**config.mk**
```make
export PLATFORM = ihp-sg13g2
export DESIGN_NAME = fetch_aligner_flat
export DESIGN_NICKNAME = d
export VERILOG_FILES = /design/src/rtl/fetch_aligner_if.sv /design/src/rtl/fetch_aligner.sv /design/src/flat_wrapper.sv
export SDC_FILE = /design/constraint.sdc
export NUM_CORES = 1
export LEC_CHECK = 0
export ABC_CLOCK_PERIOD_IN_PS = 4100
export BUFFER_PORTS_ARGS = -buffer_cell sg13g2_buf_2
export CELL_PAD_IN_SITES_DETAIL_PLACEMENT = 1
export CELL_PAD_IN_SITES_GLOBAL_PLACEMENT = 1
export CORE_UTILIZATION = 40
export DETAILED_ROUTE_END_ITERATION = 10
export GPL_TIMING_DRIVEN = 0
export MAX_ROUTING_LAYER = Metal4
export PLACE_DENSITY_LB_ADDON = 0.1
export SETUP_SLACK_MARGIN = 0.05
export SLEW_MARGIN = 20
export SYNTH_ARGS = -nofsm -noshare
export SYNTH_HDL_FRONTEND = slang
export SYNTH_SLANG_ARGS = --single-unit
```
**constraint.sdc**
```tcl
create_clock -name clk -period 4.1 [get_ports clk]
set_clock_uncertainty 0.05 [all_clocks]
set_input_delay 0.615 -clock clk [delete_from_list [all_inputs] [get_ports clk]]
set_output_delay 0.615 -clock clk [all_outputs]
set_load 0.02 [all_outputs]
```
**src/rtl/fetch_aligner_if.sv**
```systemverilog
// Fetch, expander and decode-side signals of the fetch aligner.
// master = aligner side, slave = memory/expander/decode side.
interface fetch_aligner_if;
    logic        fetch_req;
    logic [31:0] fetch_addr;
    logic        fetch_valid;
    logic [31:0] fetch_data;
    logic        redirect;
    logic [31:0] redirect_pc;
    logic        dec_enable;
    logic [15:0] dec_half;
    logic [31:0] dec_word;
    logic        instr_valid;
    logic        instr_ready;
    logic [31:0] instr;
    logic [31:0] instr_pc;
    logic        instr_compressed;
    logic        instr_illegal;

    modport master (
        output fetch_req, fetch_addr, dec_enable, dec_half,
        output instr_valid, instr, instr_pc,
        output instr_compressed, instr_illegal,
        input  fetch_valid, fetch_data, redirect, redirect_pc,
        input  dec_word, instr_ready
    );

    modport slave (
        input  fetch_req, fetch_addr, dec_enable, dec_half,
        input  instr_valid, instr, instr_pc,
        input  instr_compressed, instr_illegal,
        output fetch_valid, fetch_data, redirect, redirect_pc,
        output dec_word, instr_ready
    );
endinterface

```
**src/rtl/fetch_aligner.sv**
```systemverilog
// Splits fetch words into 16/32-bit parcels, stitches spanning
// instructions and hands one expanded instruction at a time to decode.
module fetch_aligner #(
    parameter logic [31:0] RESET_PC = 32'h0000_0000,
    parameter bit          ENABLE_C = 1'b1
) (
    input logic clk,
    input logic reset,
    fetch_aligner_if.master bus
);
    typedef enum logic [1:0] {
        FETCH, ISSUE, FETCH_HI, ISSUE_SPAN
    } state_t;

    state_t      state, state_n;
    logic [31:0] pc, pc_n;
    logic [31:0] w, w_n;
    logic [15:0] l, l_n;
    logic [15:0] h;
    logic        comp;

    logic        req_o;
    logic [31:0] addr_o;
    logic        den_o;
    logic [15:0] dhalf_o;
    logic        valid_o;
    logic [31:0] instr_o;
    logic [31:0] ipc_o;
    logic        comp_o;
    logic        ill_o;

    // State, PC, fetched word and spanning low half
    always_ff @(posedge clk) begin
        if (reset) begin
            state <= FETCH;
            pc    <= RESET_PC;
            w     <= 32'h0;
            l     <= 16'h0;
        end else begin
            state <= state_n;
            pc    <= pc_n;
            w     <= w_n;
            l     <= l_n;
        end
    end

    // Next-state, PC advance and output decode
    always_comb begin
        state_n = state;
        pc_n    = pc;
        w_n     = w;
        l_n     = l;
        req_o   = 1'b0;
        addr_o  = 32'h0;
        den_o   = 1'b0;
        dhalf_o = 16'h0;
        valid_o = 1'b0;
        instr_o = 32'h0;
        ipc_o   = 32'h0;
        comp_o  = 1'b0;
        ill_o   = 1'b0;
        h       = pc[1] ? w[31:16] : w[15:0];
        comp    = (h[1:0] != 2'b11);

        unique case (state)
            FETCH, FETCH_HI: begin
                req_o  = 1'b1;
                addr_o = {pc[31:2] + {29'd0, state == FETCH_HI},
                          2'b00};
                if (bus.fetch_valid) begin
                    w_n     = bus.fetch_data;
                    state_n = (state == FETCH) ? ISSUE : ISSUE_SPAN;
                end
            end
            ISSUE: begin
                ipc_o = pc;
                if (comp) begin
                    valid_o = 1'b1;
                    comp_o  = 1'b1;
                    if (ENABLE_C) begin
                        den_o   = 1'b1;
                        dhalf_o = h;
                        instr_o = bus.dec_word;
                        ill_o   = (bus.dec_word == 32'h0);
                    end else begin
                        ill_o   = 1'b1;
                    end
                    if (bus.instr_ready) begin
                        pc_n = pc + 32'd2;
                        if (pc[1])
                            state_n = FETCH;
                    end
                end else if (!pc[1]) begin
                    valid_o = 1'b1;
                    instr_o = w;
                    if (bus.instr_ready) begin
                        pc_n    = pc + 32'd4;
                        state_n = FETCH;
                    end
                end else begin
                    l_n     = w[31:16];
                    state_n = FETCH_HI;
                end
            end
            ISSUE_SPAN: begin
                ipc_o   = pc;
                valid_o = 1'b1;
                instr_o = {w[15:0], l};
                if (bus.instr_ready) begin
                    pc_n    = pc + 32'd4;
                    state_n = ISSUE;
                end
            end
        endcase

        if (bus.redirect) begin
            valid_o = 1'b0;
            w_n     = w;
            l_n     = 16'h0;
            pc_n    = bus.redirect_pc;
            state_n = FETCH;
        end

        if (reset) begin
            req_o   = 1'b0;
            addr_o  = 32'h0;
            den_o   = 1'b0;
            dhalf_o = 16'h0;
            valid_o = 1'b0;
            instr_o = 32'h0;
            ipc_o   = 32'h0;
            comp_o  = 1'b0;
            ill_o   = 1'b0;
        end
    end

    assign bus.fetch_req        = req_o;
    assign bus.fetch_addr       = addr_o;
    assign bus.dec_enable       = den_o;
    assign bus.dec_half         = dhalf_o;
    assign bus.instr_valid      = valid_o;
    assign bus.instr            = instr_o;
    assign bus.instr_pc         = ipc_o;
    assign bus.instr_compressed = comp_o;
    assign bus.instr_illegal    = ill_o;
endmodule

```
**src/flat_wrapper.sv**
```systemverilog
// flat-port wrapper written by rule: the top's interface ports become plain ports
module fetch_aligner_flat 
#(
    parameter logic [31:0] RESET_PC = 32'h0000_0000,
    parameter bit          ENABLE_C = 1'b1
)
  (clk, reset, bus_fetch_req, bus_fetch_addr, bus_dec_enable, bus_dec_half, bus_instr_valid, bus_instr, bus_instr_pc, bus_instr_compressed, bus_instr_illegal, bus_fetch_valid, bus_fetch_data, bus_redirect, bus_redirect_pc, bus_dec_word, bus_instr_ready);
  fetch_aligner_if bus_i ();
  input logic clk;
  input logic reset;
  output wire logic [$bits(bus_i.fetch_req)-1:0] bus_fetch_req;
  output wire logic [$bits(bus_i.fetch_addr)-1:0] bus_fetch_addr;
  output wire logic [$bits(bus_i.dec_enable)-1:0] bus_dec_enable;
  output wire logic [$bits(bus_i.dec_half)-1:0] bus_dec_half;
  output wire logic [$bits(bus_i.instr_valid)-1:0] bus_instr_valid;
  output wire logic [$bits(bus_i.instr)-1:0] bus_instr;
  output wire logic [$bits(bus_i.instr_pc)-1:0] bus_instr_pc;
  output wire logic [$bits(bus_i.instr_compressed)-1:0] bus_instr_compressed;
  output wire logic [$bits(bus_i.instr_illegal)-1:0] bus_instr_illegal;
  input wire logic [$bits(bus_i.fetch_valid)-1:0] bus_fetch_valid;
  input wire logic [$bits(bus_i.fetch_data)-1:0] bus_fetch_data;
  input wire logic [$bits(bus_i.redirect)-1:0] bus_redirect;
  input wire logic [$bits(bus_i.redirect_pc)-1:0] bus_redirect_pc;
  input wire logic [$bits(bus_i.dec_word)-1:0] bus_dec_word;
  input wire logic [$bits(bus_i.instr_ready)-1:0] bus_instr_ready;
  assign bus_fetch_req = bus_i.fetch_req;
  assign bus_fetch_addr = bus_i.fetch_addr;
  assign bus_dec_enable = bus_i.dec_enable;
  assign bus_dec_half = bus_i.dec_half;
  assign bus_instr_valid = bus_i.instr_valid;
  assign bus_instr = bus_i.instr;
  assign bus_instr_pc = bus_i.instr_pc;
  assign bus_instr_compressed = bus_i.instr_compressed;
  assign bus_instr_illegal = bus_i.instr_illegal;
  assign bus_i.fetch_valid = bus_fetch_valid;
  assign bus_i.fetch_data = bus_fetch_data;
  assign bus_i.redirect = bus_redirect;
  assign bus_i.redirect_pc = bus_redirect_pc;
  assign bus_i.dec_word = bus_dec_word;
  assign bus_i.instr_ready = bus_instr_ready;
  fetch_aligner #(.RESET_PC(RESET_PC), .ENABLE_C(ENABLE_C)) u_core (.clk(clk), .reset(reset), .bus(bus_i));
endmodule
```
**ihp-sg13g2_excerpts/config.mk**
```make
# Some lines of ihp-sg13g2/config.mk
# A value set with ?= is a default, which the design's own settings replace.
export DONT_USE_CELLS += \
sg13g2_lgcp_1 \
sg13g2_sighold \
sg13g2_slgcp_1 \
sg13g2_dfrbp_2
export IO_PLACER_V ?= Metal2
export IO_PLACER_H ?= Metal3
export MIN_ROUTING_LAYER    ?= Metal2
export MAX_ROUTING_LAYER    ?= Metal5
```
**ihp-sg13g2_excerpts/tech.lef**
```lef
# Some lines of ihp-sg13g2/lef/sg13g2_tech.lef
LAYER Metal1
  TYPE ROUTING ;
  DIRECTION HORIZONTAL ;
  PITCH 0.42 ;
  WIDTH 0.16 ;
END Metal1
LAYER Metal2
  TYPE ROUTING ;
  DIRECTION VERTICAL ;
  PITCH 0.48 ;
  WIDTH 0.20 ;
END Metal2
LAYER Metal3
  TYPE ROUTING ;
  DIRECTION HORIZONTAL ;
  PITCH 0.42 ;
  WIDTH 0.20 ;
END Metal3
LAYER Metal4
  TYPE ROUTING ;
  DIRECTION VERTICAL ;
  PITCH 0.48 ;
  WIDTH 0.20 ;
END Metal4
LAYER Metal5
  TYPE ROUTING ;
  DIRECTION HORIZONTAL ;
  PITCH 0.42 ;
  WIDTH 0.20 ;
END Metal5
# Some lines of ihp-sg13g2/lef/sg13g2_stdcell.lef
SITE CoreSite
  CLASS CORE ;
  SIZE 0.48 BY 3.78 ;
END CoreSite
```
**ihp-sg13g2_excerpts/setRC.tcl**
```tcl
# Some lines of ihp-sg13g2/setRC.tcl
# kohm/um and pF/um, for estimates until the routed wires are extracted.
set_layer_rc -layer Metal2 -resistance 2.53519E-03 -capacitance 1.69121E-04
set_layer_rc -layer Metal3 -resistance 1.54329E-03 -capacitance 1.82832E-04
set_layer_rc -layer Metal4 -resistance 6.31424E-04 -capacitance 1.66454E-04
set_layer_rc -layer Metal5 -resistance 6.84051E-04 -capacitance 8.57431E-05
set_wire_rc -signal -resistance 2.07259E-03 -capacitance 1.73072E-04
set_wire_rc -clock -resistance 2.48603E-03 -capacitance 1.44812E-04
```
**ihp-sg13g2_excerpts/cells.lib**
```liberty
/* Parts of the Liberty data used for synthesis and timing (excerpt, values as in the source).
   Cells: for some kinds of gate, the type with the most instances after synthesis of the first run.
   It also covers part of the worst setup path after layout of the first run. Some of that path's
   arcs have their delay table, with only the index points near the path's slews and loads. Further
   tables are examples, with their first few index points only. Other cells, attributes and tables
   are omitted. */
/* ihp-sg13g2/lib/sg13g2_stdcell_typ_1p20V_25C.lib */
library (sg13g2_stdcell_typ_1p20V_25C) {
  delay_model : table_lookup;
  capacitive_load_unit (1,pf);
  leakage_power_unit : "1pW";
  time_unit : "1ns";
  voltage_unit : "1V";
  nom_temperature : 25;
  nom_voltage : 1.2;
  operating_conditions (sg13g2_stdcell_typ_1p20V_25C) {
    process : 1;
    temperature : 25;
    voltage : 1.2;
  }
  lu_table_template (TIMING_DELAY_7x7ds1) {
    variable_1 : input_net_transition;
    variable_2 : total_output_net_capacitance;
  }
  power_lut_template (passive_POWER_7x1ds1) {
    variable_1 : input_transition_time;
  }
  cell (sg13g2_a21oi_1) {
    area : 9.072;
    cell_leakage_power : 114.477;
    pin (Y) {
      direction : "output";
      function : "!((A1*A2)+B1)";
      timing () {
        related_pin : "A1";
        timing_sense : negative_unate;
        timing_type : combinational;
        cell_fall (TIMING_DELAY_7x7ds1) {
          index_1 ("0.174, 0.3294");
          index_2 ("0.001, 0.0234");
          values ( \
            "0.0868663, 0.213236", \
            "0.112125, 0.271752" \
          );
        }
      }
    }
    pin (A1) {
      direction : "input";
      capacitance : 0.00301392;
      rise_capacitance : 0.00298592;
      fall_capacitance : 0.00304192;
    }
    pin (A2) {
      direction : "input";
      capacitance : 0.00304949;
      rise_capacitance : 0.00309582;
      fall_capacitance : 0.00300316;
    }
    pin (B1) {
      direction : "input";
      capacitance : 0.00287829;
      rise_capacitance : 0.0029488;
      fall_capacitance : 0.00280779;
    }
  }
  cell (sg13g2_buf_1) {
    area : 7.2576;
    pin (X) {
      direction : "output";
      function : "A";
      timing () {
        related_pin : "A";
        timing_sense : positive_unate;
        timing_type : combinational;
        cell_fall (TIMING_DELAY_7x7ds1) {
          index_1 ("0.0186, 0.0966");
          index_2 ("0.0234, 0.039, 0.0648");
          values ( \
            "0.107891, 0.142774, 0.200168", \
            "0.142136, 0.177085, 0.234525" \
          );
        }
      }
    }
    pin (A) {
      direction : "input";
      capacitance : 0.00226339;
      rise_capacitance : 0.00229273;
      fall_capacitance : 0.00223405;
    }
  }
  cell (sg13g2_buf_2) {
    area : 9.072;
    pin (X) {
      direction : "output";
      function : "A";
      timing () {
        related_pin : "A";
        timing_sense : positive_unate;
        timing_type : combinational;
        cell_rise (TIMING_DELAY_7x7ds1) {
          index_1 ("0.0186, 0.0966");
          index_2 ("0.001, 0.0468, 0.078");
          values ( \
            "0.0560683, 0.126202, 0.169967", \
            "0.0935084, 0.164723, 0.20844" \
          );
        }
        cell_fall (TIMING_DELAY_7x7ds1) {
          index_1 ("0.0186, 0.0966, 0.174");
          index_2 ("0.001, 0.0468");
          values ( \
            "0.0610477, 0.122568", \
            "0.0973287, 0.160149", \
            "0.121182, 0.185907" \
          );
        }
      }
    }
    pin (A) {
      direction : "input";
      capacitance : 0.00261926;
      rise_capacitance : 0.002663;
      fall_capacitance : 0.00257552;
    }
  }
  cell (sg13g2_dfrbpq_1) {
    area : 48.9888;
    cell_leakage_power : 510.516;
    pin (Q) {
      direction : "output";
      function : "IQ";
      timing () {
        related_pin : "CLK";
        timing_sense : non_unate;
        timing_type : rising_edge;
        cell_fall (TIMING_DELAY_7x7ds1) {
          index_1 ("0.0186, 0.0966, 0.174");
          index_2 ("0.001, 0.0234, 0.039");
          values ( \
            "0.154285, 0.209118, 0.243731", \
            "0.191894, 0.246853, 0.281603", \
            "0.217177, 0.272107, 0.306819" \
          );
        }
      }
    }
    pin (CLK) {
      direction : "input";
      capacitance : 0.00276968;
      rise_capacitance : 0.00296935;
      fall_capacitance : 0.00253673;
      internal_power () {
        rise_power (passive_POWER_7x1ds1) {
          index_1 ("0.0186, 0.0966, 0.174");
          values ( \
            "0.0110468, 0.0106605, 0.0106869" \
          );
        }
      }
    }
    pin (D) {
      direction : "input";
      capacitance : 0.00141962;
      rise_capacitance : 0.00140953;
      fall_capacitance : 0.00142972;
    }
    pin (RESET_B) {
      direction : "input";
      capacitance : 0.00508666;
      rise_capacitance : 0.00509659;
      fall_capacitance : 0.00507838;
    }
    ff (IQ,IQN) {
      clear : "RESET_B'";
      clocked_on : "CLK";
      next_state : "D";
    }
  }
  cell (sg13g2_inv_1) {
    area : 5.4432;
    pin (Y) {
      direction : "output";
      function : "!(A)";
      timing () {
        related_pin : "A";
        timing_sense : negative_unate;
        timing_type : combinational;
        cell_rise (TIMING_DELAY_7x7ds1) {
          index_1 ("0.0966, 0.174, 0.3294");
          index_2 ("0.001, 0.0234");
          values ( \
            "0.0398334, 0.127379", \
            "0.0494593, 0.16103", \
            "0.06145, 0.213087" \
          );
        }
      }
    }
    pin (A) {
      direction : "input";
      capacitance : 0.00286745;
      rise_capacitance : 0.0029192;
      fall_capacitance : 0.00281571;
    }
  }
  cell (sg13g2_nand2_1) {
    area : 7.2576;
    cell_leakage_power : 81.2456;
    pin (Y) {
      direction : "output";
      function : "!(A*B)";
    }
    pin (A) {
      direction : "input";
      capacitance : 0.00288593;
      rise_capacitance : 0.00292764;
      fall_capacitance : 0.00284422;
    }
    pin (B) {
      direction : "input";
      capacitance : 0.00297812;
      rise_capacitance : 0.00309603;
      fall_capacitance : 0.0028602;
    }
  }
  cell (sg13g2_nor2_1) {
    area : 7.2576;
    pin (Y) {
      direction : "output";
      function : "!(A+B)";
      timing () {
        related_pin : "B";
        timing_sense : negative_unate;
        timing_type : combinational;
        cell_rise (TIMING_DELAY_7x7ds1) {
          index_1 ("0.0966, 0.174, 0.3294");
          index_2 ("0.001, 0.0234");
          values ( \
            "0.0583183, 0.203188", \
            "0.0706742, 0.236449", \
            "0.0875366, 0.294866" \
          );
        }
      }
    }
    pin (A) {
      direction : "input";
      capacitance : 0.00304068;
      rise_capacitance : 0.00301218;
      fall_capacitance : 0.00306918;
    }
    pin (B) {
      direction : "input";
      capacitance : 0.00291906;
      rise_capacitance : 0.00299277;
      fall_capacitance : 0.00284534;
    }
  }
}
```
* Cells and area after synthesis of the first run, for the excerpt's cell types *
cells by type
  cell                           count  area (um^2)
  nand2_1                        161    1168.5
  a21oi_1                        125    1134.0
  dfrbpq_1                       82     4017.1
  nor2_1                         76     551.6
  buf_1                          59     428.2
  buf_2                          28     254.0
  inv_1                          21     114.3
  types not in the excerpt (33)  397    4627.1
  total                          949    12294.7

* Worst setup path after layout of the first run, arc by arc *
Extracted parasitics: loads include the wires, and delays are computed at the effective capacitance, not at the whole load.

start of the path
  kind = register to output
  clock arrival at the launching flip-flop = 0.3034 ns

arcs
  cell      pins      transitions   input wire delay (ns)  input transition (ns)  load (pF)  cell delay (ns)
  dfrbpq_1  CLK -> Q  rise -> fall  0.0000                 0.0307                 0.0137     0.1913
  buf_2     A -> X    fall -> fall  0.0001                 0.0502                 0.0244     0.1071
  buf_1     A -> X    fall -> fall  0.0004                 0.0498                 0.0389     0.1558
  inv_1     A -> Y    fall -> rise  0.0008                 0.1256                 0.0084     0.0753
  buf_2     A -> X    rise -> rise  0.0000                 0.0594                 0.0192     0.1035
  buf_1     A -> X    rise -> rise  0.0001                 0.0500                 0.0531     0.2114
  buf_1     A -> X    rise -> rise  0.0012                 0.2207                 0.0186     0.1657
  buf_1     A -> X    rise -> rise  0.0001                 0.0861                 0.0547     0.2309
  buf_1     A -> X    rise -> rise  0.0003                 0.2274                 0.0194     0.1692
  buf_1     A -> X    rise -> rise  0.0002                 0.0890                 0.0480     0.2139
  a21oi_1   A1 -> Y   rise -> fall  0.0001                 0.2001                 0.0091     0.1386
  nor2_1    B -> Y    fall -> rise  0.0001                 0.0977                 0.0042     0.0793
  buf_2     A -> X    rise -> rise  0.0000                 0.0685                 0.0253     0.1173

at the end point
  arrival = 2.2666 ns
  data required time = 3.4350 ns
  path slack = 1.1684 ns

==> results_tabular.tex, run 1 <==
\begin{tabular}{lr}
\hline
Metric & Value \\
\hline
\multicolumn{2}{l}{\textbf{Routing}} \\
\# DRC & 0 \\
Pre-antenna DRT Iters & 5 \\
First-iteration detailed-routing DRC count & 568 \\
Number of vias after detailed routing & 8373 \\
Average detailed-routed wire length per instance & 34.07 µm \\
Vias per inst & 6.207 \\
WL final & 45.96 mm \\
Number of routed nets with antenna violations & 0 \\
\multicolumn{2}{l}{\textbf{Global routing}} \\
Pin count of the biggest net entering global routing & 17 \\
Total global-route track usage & 18.99\% \\
Wire length of the first global-routing pass & 66.87 mm \\
Antenna violations before repair & 0 \\
Via count of the first global-routing pass & 8664 \\
Overflow left after global routing & 0 \\
\multicolumn{2}{l}{\textbf{Clocking}} \\
Clock tree from TritonCTS & done \\
Largest buffer count on any clock path & 2 \\
Number of levels the H-tree was split into & 4 \\
CTS buffer count & 17 \\
Cell at the root of the clock tree & buf\_8 \\
Clk sink count & 82 \\
Quantity of gates resized following cts & 0 \\
Clock transition at the registers of the reported paths & 0.03 ns \\
Hold-fix buffer count after cts & 0 \\
Postcts setup bufs & 0 \\
Clock latency of the later-clocked register in the worst-skew pair & 0.30 ns \\
\multicolumn{2}{l}{\textbf{Worst hold path}} \\
Launch instance of the worst min-delay path & u\_core.l[7]\$\_SDFFE\_PP0P\_ \\
Type of the most critical hold path & reg2reg \\
\multicolumn{2}{l}{\textbf{Timing}} \\
Max Fclk & 341.1 MHz \\
Pins over their fanout limit & 1 \\
Setup Viol. Count Final & 0 \\
Portion of the clock cycle consumed by the worst path in the final layout & 71.50\% \\
RSZ-0062 raised after global routing & no \\
Final count of hold timing violations & 0 \\
Fin. max-slew vios & 0 \\
TNS Setup & 0 ns \\
Measured slew at the worst slew-check pin & 0.4443 ns \\
Minimum period implied by the final worst setup slack & 2.932 ns \\
Slew margin rel. & 82.28\% \\
\multicolumn{2}{l}{\textbf{Layout}} \\
Multi-input gate area in the final layout & 6873 µm² \\
FILL cells & 2312 \\
Fraction of final layout cells with drive strength greater than 1 & 21.94\% \\
Register cell area after layout & 4017 µm² \\
Area overhead of the layout relative to synthesis & 31.64\% \\
Antenna Cells & 0 \\
Final net count & 1438 \\
\multicolumn{2}{l}{\textbf{Critical path}} \\
CP Launch Point & u\_core.pc[1]\$\_SDFFE\_PP0P\_ \\
Crit path max fanout & 8 \\
CP required & 3.43 ns \\
Worst Setup Path Type & reg2out \\
Startpoint kind of the worst setup timing path & register \\
Arrival time of the worst setup path & 2.27 ns \\
Critical path capture point type & output port \\
Reg2reg start & u\_core.state[1]\$\_SDFFE\_PP0P\_ \\
\multicolumn{2}{l}{\textbf{Die}} \\
Number of primary I/O pins & 218 \\
Core outline area & 30380 µm² \\
Die ar. & 44240 µm² \\
Die width & 210.3 µm \\
Number of tap cells added at floorplan & 0 \\
Die Height & 210.3 µm \\
Cell row count & 46 \\
Initial core utilization & 40.47\% \\
\multicolumn{2}{l}{\textbf{Pwr}} \\
Relative contribution of the clock network to total power & 38.3\% \\
Switch share & 21.39\% \\
P\_int & 1.835 mW \\
Peak VDD IR & 9.259 mV \\
Proportion of power drawn by flip-flops and latches & 48.9\% \\
Total power after layout & 2.336 mW \\
Lkg Pwr & 829.2 nW \\
Power density of the placed cells & 144.3 nW/µm² \\
Switching power of the nets & 499.7 µW \\
Share of total power in combinational logic & 12.8\% \\
\multicolumn{2}{l}{\textbf{Synthesis}} \\
Fraction of the yosys area taken by sequential cells & 32.67\% \\
Average footprint of a synthesized cell & 12.96 µm² \\
Library cell with the largest summed area after synthesis & dfrbpq\_1 \\
Main area contributors after synthesis & dfrbpq\_1 33\%, nand2\_1 9.5\%, a21oi\_1 9.2\% \\
Primary flip-flop cell chosen by synthesis mapping & dfrbpq\_1 \\
Synth unique cells & 40 \\
Syn Inst Count & 949 \\
Share of the synthesized area in the top cell type & 32.67\% \\
Synthesis-stage register bit count & 82 \\
Synthesis warning total & 1 \\
Post-Syn Area & 12300 µm² \\
Top cells by count, synth & 161 x nand2\_1, 125 x a21oi\_1, 82 x dfrbpq\_1 \\
Most repeated cell in the gate-level netlist after synthesis & nand2\_1 \\
\multicolumn{2}{l}{\textbf{Outcome}} \\
Violated checks & fanout limit \\
Outcome & finished with violations \\
\multicolumn{2}{l}{\textbf{Flow run}} \\
Max Cap Viol & 0 \\
\multicolumn{2}{l}{\textbf{Placed design}} \\
Final weighted congestion in routability-driven placement & 0.7482 \\
IO buf count & 213 \\
Detail Placement HPWL & 37.86 mm \\
\hline
\end{tabular}
-- power groups by stage --
stage / Clock [mW] / Combinational (mW) / Sequential, mW
6_report: 0.895 / 0.298 / 1.14
5_1_grt: 0.940 / 0.323 / 1.15
4_1_cts: 0.902 / 0.294 / 1.14
3_3_place_gp: 0 / 0.272 / 1.15
2_1_floorplan: 0 / 0.167 / 1.14
3_5_place_dp: 0 / 0.293 / 1.15
-- cells in the final DEF, fill, tap and decap left out, types with 2 or more instances in the layout --
| cell type | Yosys | final |
|---|---|---|
| inv_1 | 21 | 35 |
| and4_1 | 3 | 3 |
| xnor2_1 | 15 | 15 |
| nand2b_1 | 5 | 5 |
| mux2_1 | 10 | 10 |
| tielo | 1 | 2 |
| and3_1 | 9 | 9 |
| a221oi_1 | 18 | 18 |
| xor2_1 | 17 | 17 |
| buf_2 | 28 | 241 |
| a21o_1 | 7 | 7 |
| o21ai_1 | 51 | 51 |
| nor3_2 | 3 | 3 |
| dfrbpq_1 | 82 | 82 |
| a21oi_1 | 125 | 125 |
| buf_4 | 9 | 9 |
| nor4_1 | 20 | 20 |
| or3_1 | 3 | 3 |
| nor2b_1 | 6 | 6 |
| tiehi | 1 | 82 |
| or2_1 | 7 | 7 |
| nand3b_1 | 8 | 8 |
| buf_1 | 59 | 133 |
| nor2_1 | 76 | 76 |
| nand4_1 | 25 | 25 |
| nor4_2 | 2 | 2 |
| nand3_1 | 26 | 26 |
| nand2_1 | 161 | 161 |
| or4_1 | 2 | 2 |
| and2_1 | 66 | 66 |
| buf_16 | 1 | 17 |
| buf_8 | 17 | 18 |
| nor3_1 | 20 | 20 |
| a22oi_1 | 39 | 39 |
-- state kept, by name, summed over array words and instances (netlist names) --
name          flops
u_core.w         32
u_core.l         16
u_core.state      2
u_core.pc        32
-- through the flow --
step / worst slack (ns) / instances / hold WS, ns / util, % / cell area [µm²]
finish: 1.168 / 1349 / 0.2493 / 53.28 / 16190
global route: 0.9882 / 1349 / 0.2623 / 53.28 / 16190
CTS: 1.169 / 1349 / 0.2507 / 53.28 / 16190
detailed placement: 1.399 / 1318 / 0.2425 / 50.56 / 15360
global placement: 1.858 / 1244 / 0.2371 / 48.79 / 14820
floorplan: 2.088 / 1031 / 0.2205 / - / 12890
-- cell type report --
cell class              count  area share (%)
tie cells                  84           3.766
clock buffers              17           4.630
flip-flops and latches     82           24.82
inverters                  23          0.8183
clock inverters            14          0.4708
plain buffers             114           7.779
repair buffers            287           15.26
multi-input cells         728           42.46
-- path summary, 6_finish.rpt --
kind / cells after the start / end / slack [ns]
worst min-delay path: 2 / u_core.l[7]$_SDFFE_PP0P_ / 0.25
worst max-delay path: 12 / bus_dec_half[9] / 1.17
worst max register to register: 11 / u_core.pc[21]$_SDFFE_PP0P_ / 2.18
worst min register to register: 2 / u_core.l[7]$_SDFFE_PP0P_ / 0.25
-- metal layers --
metal   track usage [%]  routed length [µm]
Metal5                -                   0
Metal4           0.5921                2585
Metal3            20.58               19840
Metal2            35.32               23530
-- cells by family (layout without fill, tap and decap cells) --
kind of cell    Yosys count  in the layout  synth area share, %
other cells               2             84               0.1181
mux                      10             10                1.476
simple gates            445            445                31.24
compound gates          241            241                19.39
flops                    82             82                32.67
xor+xnor                 32             32                3.778
buf+inv                 137            455                11.32
-- worst max-delay path, stage by stage, from the launching register on --
cell      delay (ns)
dfrbpq_1        0.19
buf_2           0.11
buf_1           0.16
inv_1           0.08
buf_2           0.10
buf_1           0.21
buf_1           0.17
buf_1           0.23
buf_1           0.17
buf_1           0.21
a21oi_1         0.14
nor2_1          0.08
buf_2           0.12
No activity file was read; power rests on OpenSTA's default activity.
==> run 2, diff against run 1 <==
ABC_AREA = 1   (was not set)
ABC_CLOCK_PERIOD_IN_PS = 2900   (was 4100)
clock period = 2.9 ns   (was 4.1 ns; I/O delays follow)
==> run 2 against run 1 <==
Compared with the run above:
- the flow still finishes with violations (fanout limit)
- area after synthesis is 0.28% lower
- utilization is 0.78 points higher
- routed wire length is 1.8% higher
- register-to-register slack worse by 1.6 ns
- largest power group unchanged
==> results_tabular.tex, run 2 <==
\begin{tabular}{lr}
\hline
Metric & Value \\
\hline
\multicolumn{2}{l}{\textbf{Synthesis}} \\
Synthesis warning total & 1 (unchanged) \\
Synthesis-stage register bit count & 82 (unchanged) \\
Top cells by count, synth & 168 x a21oi\_1, 127 x nor2\_1, 126 x inv\_1 \\
Syn Inst Count & 1044 (+10\%) \\
Parity-gate share of the synthesized area counting xor and xnor cells & 1.421\% (-2.4 points) \\
Synth unique cells & 31 (-23\%) \\
Area share of and/or/nand/nor cells after synthesis & 27.69\% (-3.6 points) \\
Primary flip-flop cell chosen by synthesis mapping & dfrbpq\_1 \\
Main combinational cell family by area after synthesis & simple AND/OR/NAND/NOR gates \\
Fraction of the yosys area taken by sequential cells & 32.77\% (+0.092 points) \\
Library cell with the largest summed area after synthesis & dfrbpq\_1 \\
Post-Syn Area & 12260 µm² (-0.28\%) \\
Share of the synthesized area in the top cell type & 32.77\% (+0.092 points) \\
Average footprint of a synthesized cell & 11.74 µm² (-9.4\%) \\
Most repeated cell in the gate-level netlist after synthesis & a21oi\_1 \\
Mux share of post-synthesis cell area & 0\% (-1.5 points) \\
Main area contributors after synthesis & dfrbpq\_1 33\%, a21oi\_1 12\%, o21ai\_1 7.5\% \\
Compound-cell area share of the yosys netlist & 24.98\% (+5.6 points) \\
\multicolumn{2}{l}{\textbf{Routing}} \\
Pre-antenna DRT Iters & 5 (unchanged) \\
Number of routed nets with antenna violations & 0 (unchanged) \\
WL final & 46.77 mm (+1.8\%) \\
Average detailed-routed wire length per instance & 32.66 µm (-4.1\%) \\
First-iteration detailed-routing DRC count & 653 (+15\%) \\
Number of vias after detailed routing & 8592 (+2.6\%) \\
\# DRC & 0 (unchanged) \\
Vias per inst & 6.000 (-3.3\%) \\
\multicolumn{2}{l}{\textbf{Layout}} \\
Register cell area after layout & 4017 µm² (unchanged) \\
Most frequent cells in the layout & 223 x buf\_2, 168 x a21oi\_1, 140 x inv\_1 \\
Fraction of final layout cells with drive strength greater than 1 & 20.74\% (-1.2 points) \\
Area overhead of the layout relative to synthesis & 31.03\% \\
FILL cells & 2345 (+1.4\%) \\
Multi-input gate area in the final layout & 6633 µm² (-3.5\%) \\
Most frequent standard cell in the layout excluding fill and tap cells & buf\_2 \\
Antenna Cells & 0 (unchanged) \\
Final net count & 1521 (+5.8\%) \\
Top Registers & u\_core.pc: 32 flops, u\_core.w: 32 flops, u\_core.l: 16 flops \\
\multicolumn{2}{l}{\textbf{Pwr}} \\
Power density of the placed cells & 211.7 nW/µm² (+47\%) \\
Proportion of power drawn by flip-flops and latches & 48.4\% (-0.5 points) \\
Switching power of the nets & 787.2 µW (+58\%) \\
Total power after layout & 3.402 mW (+46\%) \\
Switch share & 23.14\% (+1.7 points) \\
Lkg Pwr & 770.8 nW (-7.0\%) \\
P\_int & 2.614 mW (+42\%) \\
Relative contribution of the clock network to total power & 37.2\% (-1.1 points) \\
Peak VDD IR & 5.178 mV (-44\%) \\
Share of total power in combinational logic & 14.4\% (+1.6 points) \\
\multicolumn{2}{l}{\textbf{Die}} \\
Die Height & 210.1 µm (-0.12\%) \\
Number of tap cells added at floorplan & 0 (unchanged) \\
Initial core utilization & 41.26\% (+0.78 points) \\
Cell row count & 45 (-2.2\%) \\
Core outline area & 29720 µm² (-2.2\%) \\
Number of primary I/O pins & 218 (unchanged) \\
Die width & 210.1 µm (-0.12\%) \\
Die ar. & 44140 µm² (-0.23\%) \\
\multicolumn{2}{l}{\textbf{Clocking}} \\
Largest buffer count on any clock path & 2 (unchanged) \\
Number of levels the H-tree was split into & 4 (unchanged) \\
CTS buffer count & 17 (unchanged) \\
Clock transition at the registers of the reported paths & 0.03 ns (about the same) \\
Cell at the root of the clock tree & buf\_8 \\
Clk sink count & 82 (unchanged) \\
Clock tree from TritonCTS & done \\
Clock latency of the later-clocked register in the worst-skew pair & 0.30 ns (about the same) \\
\multicolumn{2}{l}{\textbf{Placed design}} \\
Detail Placement HPWL & 38.62 mm (+2.0\%) \\
Final weighted congestion in routability-driven placement & 0.6939 (-7.3\%) \\
IO buf count & 213 (unchanged) \\
\multicolumn{2}{l}{\textbf{Timing}} \\
Pins over their fanout limit & 1 (unchanged) \\
Slew margin rel. & 71.57\% (-11 points) \\
Final count of hold timing violations & 0 (unchanged) \\
Portion of the clock cycle consumed by the worst path in the final layout & 92.28\% \\
Max Fclk & 373.7 MHz \\
Measured slew at the worst slew-check pin & 0.7129 ns (+0.2686 ns) \\
TNS Setup & 0 ns (unchanged) \\
RSZ-0062 raised after global routing & no \\
Minimum period implied by the final worst setup slack & 2.676 ns \\
Fin. max-slew vios & 0 (unchanged) \\
Setup Viol. Count Final & 0 (unchanged) \\
\multicolumn{2}{l}{\textbf{Critical path}} \\
Crit path max fanout & 8 (unchanged) \\
Worst-path cell chain & buf\_8 > buf\_2 > inv\_8 > nand3\_1 > nand2\_2 > buf\_4 > buf\_1 > nor2\_2 > inv\_1 > nor2\_2 > inv\_1 > buf\_2 > buf\_1 > nor2\_1 > buf\_2 \\
Worst Setup Path Type & reg2out \\
Startpoint kind of the worst setup timing path & register \\
Most repeated library cell on the critical path & buf\_2 \\
Delay of the slowest cell on the worst path & 0.19 ns (-0.04 ns) \\
Critical path capture point type & output port \\
Arrival time of the worst setup path & 2.19 ns (-0.08 ns) \\
CP required & 2.41 ns (-1.02 ns) \\
Slowest cell on crit path & buf\_1 \\
\multicolumn{2}{l}{\textbf{Global routing}} \\
Total global-route track usage & 19.30\% (+0.31 points) \\
Wire length of the first global-routing pass & 67.97 mm (+1.6\%) \\
Overflow left after global routing & 0 (unchanged) \\
Pin count of the biggest net entering global routing & 17 (unchanged) \\
Via count of the first global-routing pass & 8887 (+2.6\%) \\
Antenna violations before repair & 0 (unchanged) \\
\multicolumn{2}{l}{\textbf{Outcome}} \\
Violated checks & fanout limit \\
Outcome & finished with violations \\
\multicolumn{2}{l}{\textbf{Worst hold path}} \\
Type of the most critical hold path & reg2reg \\
\multicolumn{2}{l}{\textbf{Flow run}} \\
Max Cap Viol & 0 (unchanged) \\
\hline
\end{tabular}
==> run 2: worst max-delay path: cells and delay by family (launching register included) <==
| kind | cells | cell delay, ns |
|---|---|---|
| flip-flops | 1 | 0.18 |
| AND/OR/NAND/NOR | 5 | 0.46 |
| buffers and inverters | 10 | 1.25 |
==> run 2: per-stage QoR <==
step	util, %	worst slack [ns]	std cells	hold WS [ns]	instance area, µm²
final	54.06	0.2238	1432	0.2390	16070
after global routing	54.06	0.07876	1432	0.2518	16070
after CTS	54.00	0.06455	1430	0.2414	16050
after detailed placement	51.23	0.4089	1399	0.2321	15220
after global placement	49.76	0.7978	1339	0.2296	14790
after floorplan	-	1.209	1126	0.2168	12860
==> run 2: worst paths after layout <==
kind,start,end,cells after the start,slack (ns)
setup / recovery,u_core.pc[1]$_SDFFE_PP0P_,bus_dec_half[11],15,0.22
hold / removal,u_core.l[10]$_SDFFE_PP0P_,u_core.l[10]$_SDFFE_PP0P_,2,0.24
setup reg to reg,u_core.pc[1]$_SDFFE_PP0P_,u_core.pc[19]$_SDFFE_PP0P_,17,0.59
hold reg to reg,u_core.l[10]$_SDFFE_PP0P_,u_core.l[10]$_SDFFE_PP0P_,2,0.24
==> run 2: routing by layer <==
| metal | vias to the layer above | track usage (%) | wire (µm) |
|---|---|---|---|
| Metal1 | 4233 | - | - |
| Metal2 | 4068 | 31.77 | 21410 |
| Metal3 | 291 | 24.26 | 22940 |
| Metal4 | 0 | 0.4101 | 2423 |
| Metal5 | - | - | 0 |
==> run 2: what timing repair did <==
action | CTS | global route
gates resized for setup | 0 | 1
endpoints found under the setup margin | 0 | 14
endpoints found under the hold margin | 0 | 0
hold buffers | 0 | 0
setup buffers | 0 | 2
==> run 2: cell families (layout without fill, tap and decap cells) <==
kind of cell    Yosys count  after routing
simple gates            410            410
compound gates          323            323
buf+inv                 215            521
flops                    82             82
xor+xnor                 12             12
other cells               2             84
==> run 2: area by class of cell <==
cell class	count	share of cell area [%]
buffer	80	5.172
clock buffer	17	4.664
clock inverter	14	0.4743
inverter	135	4.766
multi-input combinational	745	41.29
sequential	82	25.00
tie	84	3.794
timing repair buffer	275	14.84
==> run 2: power by group through the flow <==
stage / Sequential [mW] / Combinational (mW) / Clock, mW
finish: 1.65 / 0.490 / 1.27
global route: 1.65 / 0.535 / 1.33
CTS: 1.64 / 0.479 / 1.28
detailed placement: 1.66 / 0.476 / 0
global placement: 1.66 / 0.447 / 0
floorplan: 1.64 / 0.273 / 0
==> run 3, diff against run 2 <==
BUFFER_PORTS_ARGS = -buffer_cell sg13g2_buf_1   (was -buffer_cell sg13g2_buf_2)
==> run 3 against run 2 <==
Compared with the run above:
- the run still ends with fanout limit unresolved
- combinational power down 4%
- die area unchanged
- critical path depth down 4
- hold slack worse by 0.0012 ns
- final cell count about the same
- critical path type unchanged
- critical endpoint is now bus_dec_half[14]
- largest cell class unchanged
- largest power group unchanged
==> results_tabular.tex, run 3 (synthesis results as in run 2) <==
\begin{tabular}{lr}
\hline
Metric & Value \\
\hline
\multicolumn{2}{l}{\textbf{Clocking}} \\
Clock transition at the registers of the reported paths & 0.03 ns (about the same) \\
Clk sink count & 82 (unchanged) \\
Largest buffer count on any clock path & 2 (unchanged) \\
CTS buffer count & 17 (unchanged) \\
Clock latency of the later-clocked register in the worst-skew pair & 0.31 ns (about the same) \\
Number of levels the H-tree was split into & 4 (unchanged) \\
Clock tree from TritonCTS & done \\
Hold-fix buffer count after cts & 0 (unchanged) \\
Cell at the root of the clock tree & buf\_8 \\
\multicolumn{2}{l}{\textbf{Timing}} \\
TNS Setup & 0 ns (unchanged) \\
Pins over their fanout limit & 1 (unchanged) \\
Slew margin rel. & 71.06\% (-0.51 points) \\
Fin. max-slew vios & 0 (unchanged) \\
Hold\_ws & 0.2377 ns (-0.001236 ns) \\
Minimum period implied by the final worst setup slack & 2.706 ns (+0.03007 ns) \\
Measured slew at the worst slew-check pin & 0.7257 ns (+0.01274 ns) \\
Portion of the clock cycle consumed by the worst path in the final layout & 93.32\% (+1.0 points) \\
RSZ-0062 raised after global routing & no \\
Setup Viol. Count Final & 0 (unchanged) \\
Max Fclk & 369.5 MHz (-1.1\%) \\
Final count of hold timing violations & 0 (unchanged) \\
\multicolumn{2}{l}{\textbf{Die}} \\
Number of primary I/O pins & 218 (unchanged) \\
Number of tap cells added at floorplan & 0 (unchanged) \\
Core outline area & 29720 µm² (unchanged) \\
Die width & 210.1 µm (unchanged) \\
Die ar. & 44140 µm² (unchanged) \\
Die Height & 210.1 µm (unchanged) \\
Cell row count & 45 (unchanged) \\
Initial core utilization & 41.26\% (unchanged) \\
\multicolumn{2}{l}{\textbf{Global routing}} \\
Via count of the first global-routing pass & 8791 (-1.1\%) \\
Pin count of the biggest net entering global routing & 17 (unchanged) \\
Wire length of the first global-routing pass & 68.00 mm (about the same) \\
Total global-route track usage & 19.17\% (-0.13 points) \\
Overflow left after global routing & 0 (unchanged) \\
Antenna violations before repair & 0 (unchanged) \\
\multicolumn{2}{l}{\textbf{Flow run}} \\
Max Cap Viol & 0 (unchanged) \\
\multicolumn{2}{l}{\textbf{Critical path}} \\
Worst Setup Path Type & reg2out \\
CP required & 2.41 ns (about the same) \\
Crit path max fanout & 8 (unchanged) \\
Reg2Reg Setup Slack & 0.58 ns (about the same) \\
Critical path capture point type & output port \\
Arrival time of the worst setup path & 2.22 ns (+0.03 ns) \\
Startpoint kind of the worst setup timing path & register \\
\multicolumn{2}{l}{\textbf{Layout}} \\
Most frequent standard cell in the layout excluding fill and tap cells & buf\_1 \\
Fraction of final layout cells with drive strength greater than 1 & 5.862\% (-15 points) \\
Area overhead of the layout relative to synthesis & 27.94\% \\
Final net count & 1522 (+0.066\%) \\
FILL cells & 2385 (+1.7\%) \\
Top Registers & u\_core.pc: 32 flops, u\_core.w: 32 flops, u\_core.l: 16 flops \\
Multi-input gate area in the final layout & 6633 µm² (unchanged) \\
Antenna Cells & 0 (unchanged) \\
Most frequent cells in the layout & 330 x buf\_1, 168 x a21oi\_1, 140 x inv\_1 \\
Register cell area after layout & 4017 µm² (unchanged) \\
\multicolumn{2}{l}{\textbf{Routing}} \\
\# DRC & 0 (unchanged) \\
Number of routed nets with antenna violations & 0 (unchanged) \\
First-iteration detailed-routing DRC count & 526 (-19\%) \\
Metal4 wire len & 1.974 mm (-19\%) \\
Pre-antenna DRT Iters & 7 (+2) \\
Wire length the detailed router placed on Metal2 & 21.78 mm (+1.7\%) \\
Uppermost metal layer occupied by signal nets & Metal4 \\
Number of vias after detailed routing & 8600 (+0.093\%) \\
Metal3 Wirelength & 22.81 mm (-0.57\%) \\
Vias per inst & 6.001 (about the same) \\
Average detailed-routed wire length per instance & 32.49 µm (-0.51\%) \\
WL final & 46.57 mm (-0.44\%) \\
\multicolumn{2}{l}{\textbf{Pwr}} \\
Peak VDD IR & 6.867 mV (+33\%) \\
Lkg Pwr & 775.6 nW (+0.63\%) \\
Power density of the placed cells & 215.7 nW/µm² (+1.9\%) \\
\multicolumn{2}{l}{\textbf{Outcome}} \\
Violated checks & fanout limit \\
Outcome & finished with violations \\
\multicolumn{2}{l}{\textbf{Placed design}} \\
Final weighted congestion in routability-driven placement & 0.6943 (about the same) \\
Detail Placement HPWL & 38.59 mm (about the same) \\
IO buf count & 213 (unchanged) \\
\multicolumn{2}{l}{\textbf{Worst hold path}} \\
Type of the most critical hold path & reg2reg \\
\hline
\end{tabular}
-- run 3: cell types whose count changed in the layout (fill, tap and decap cells not counted) --
cell,before,now
buf_1,116,330
buf_2,223,10
-- run 3: final cells by class --
class / count / share of cell area (%)
Clock buffer: 17 / 4.777
Buffer: 80 / 5.297
Multi-Input combinational cell: 745 / 42.29
Tie cell: 84 / 3.886
Sequential cell: 82 / 25.61
Inverter: 135 / 4.881
Timing Repair Buffer: 276 / 12.78
Clock inverter: 14 / 0.4858
-- run 3: worst max-delay path: stages, from the launching register on --
cell and delay (ns):
dfrbpq_1 0.19, buf_8 0.08, buf_2 0.16, buf_1 0.20, buf_1 0.22, buf_1 0.17, buf_1 0.24, buf_1 0.15
buf_1 0.17, a21oi_1 0.11, nor2_1 0.09, buf_1 0.15
-- run 3: final timing paths --
check	startpoint	end	cells after the start
worst max-delay path	u_core.pc[1]$_SDFFE_PP0P_	bus_dec_half[14]	11
worst min-delay path	u_core.l[7]$_SDFFE_PP0P_	u_core.l[7]$_SDFFE_PP0P_	2
worst max register to register	u_core.pc[1]$_SDFFE_PP0P_	u_core.pc[26]$_SDFFE_PP0P_	16
worst min register to register	u_core.l[7]$_SDFFE_PP0P_	u_core.l[7]$_SDFFE_PP0P_	2
-- run 3: layer usage --
layer / global-route usage (%) / vias up
Metal2: 31.60 / 4104
Metal3: 24.02 / 254
Metal4: 0.4601 / 0
Metal5: - / -
Metal1: - / 4242
-- run 3: what timing repair did --
action,4_1_cts,5_1_grt
endpoints found under the setup margin,0,14
setup buffers,0,3
gates resized for setup,0,1
-- run 3: stage by stage --
stage	power, mW	setup slack, ns	util, %	instances	cell area (µm²)
3_3_place_gp	2.085	0.7889	48.46	1339	14400
4_1_cts	3.382	0.08286	52.70	1430	15660
5_1_grt	3.486	0.05093	52.78	1433	15690
3_5_place_dp	2.115	0.4115	49.93	1399	14840
6_report	3.384	0.1937	52.78	1433	15690
2_1_floorplan	1.913	1.209	-	1126	12860
-- run 3: power breakdown --
part	switching, mW	internal [mW]	total, mW
logic	0.322	0.149	0.471
registers	0.0418	1.60	1.65
clock network	0.425	0.841	1.27
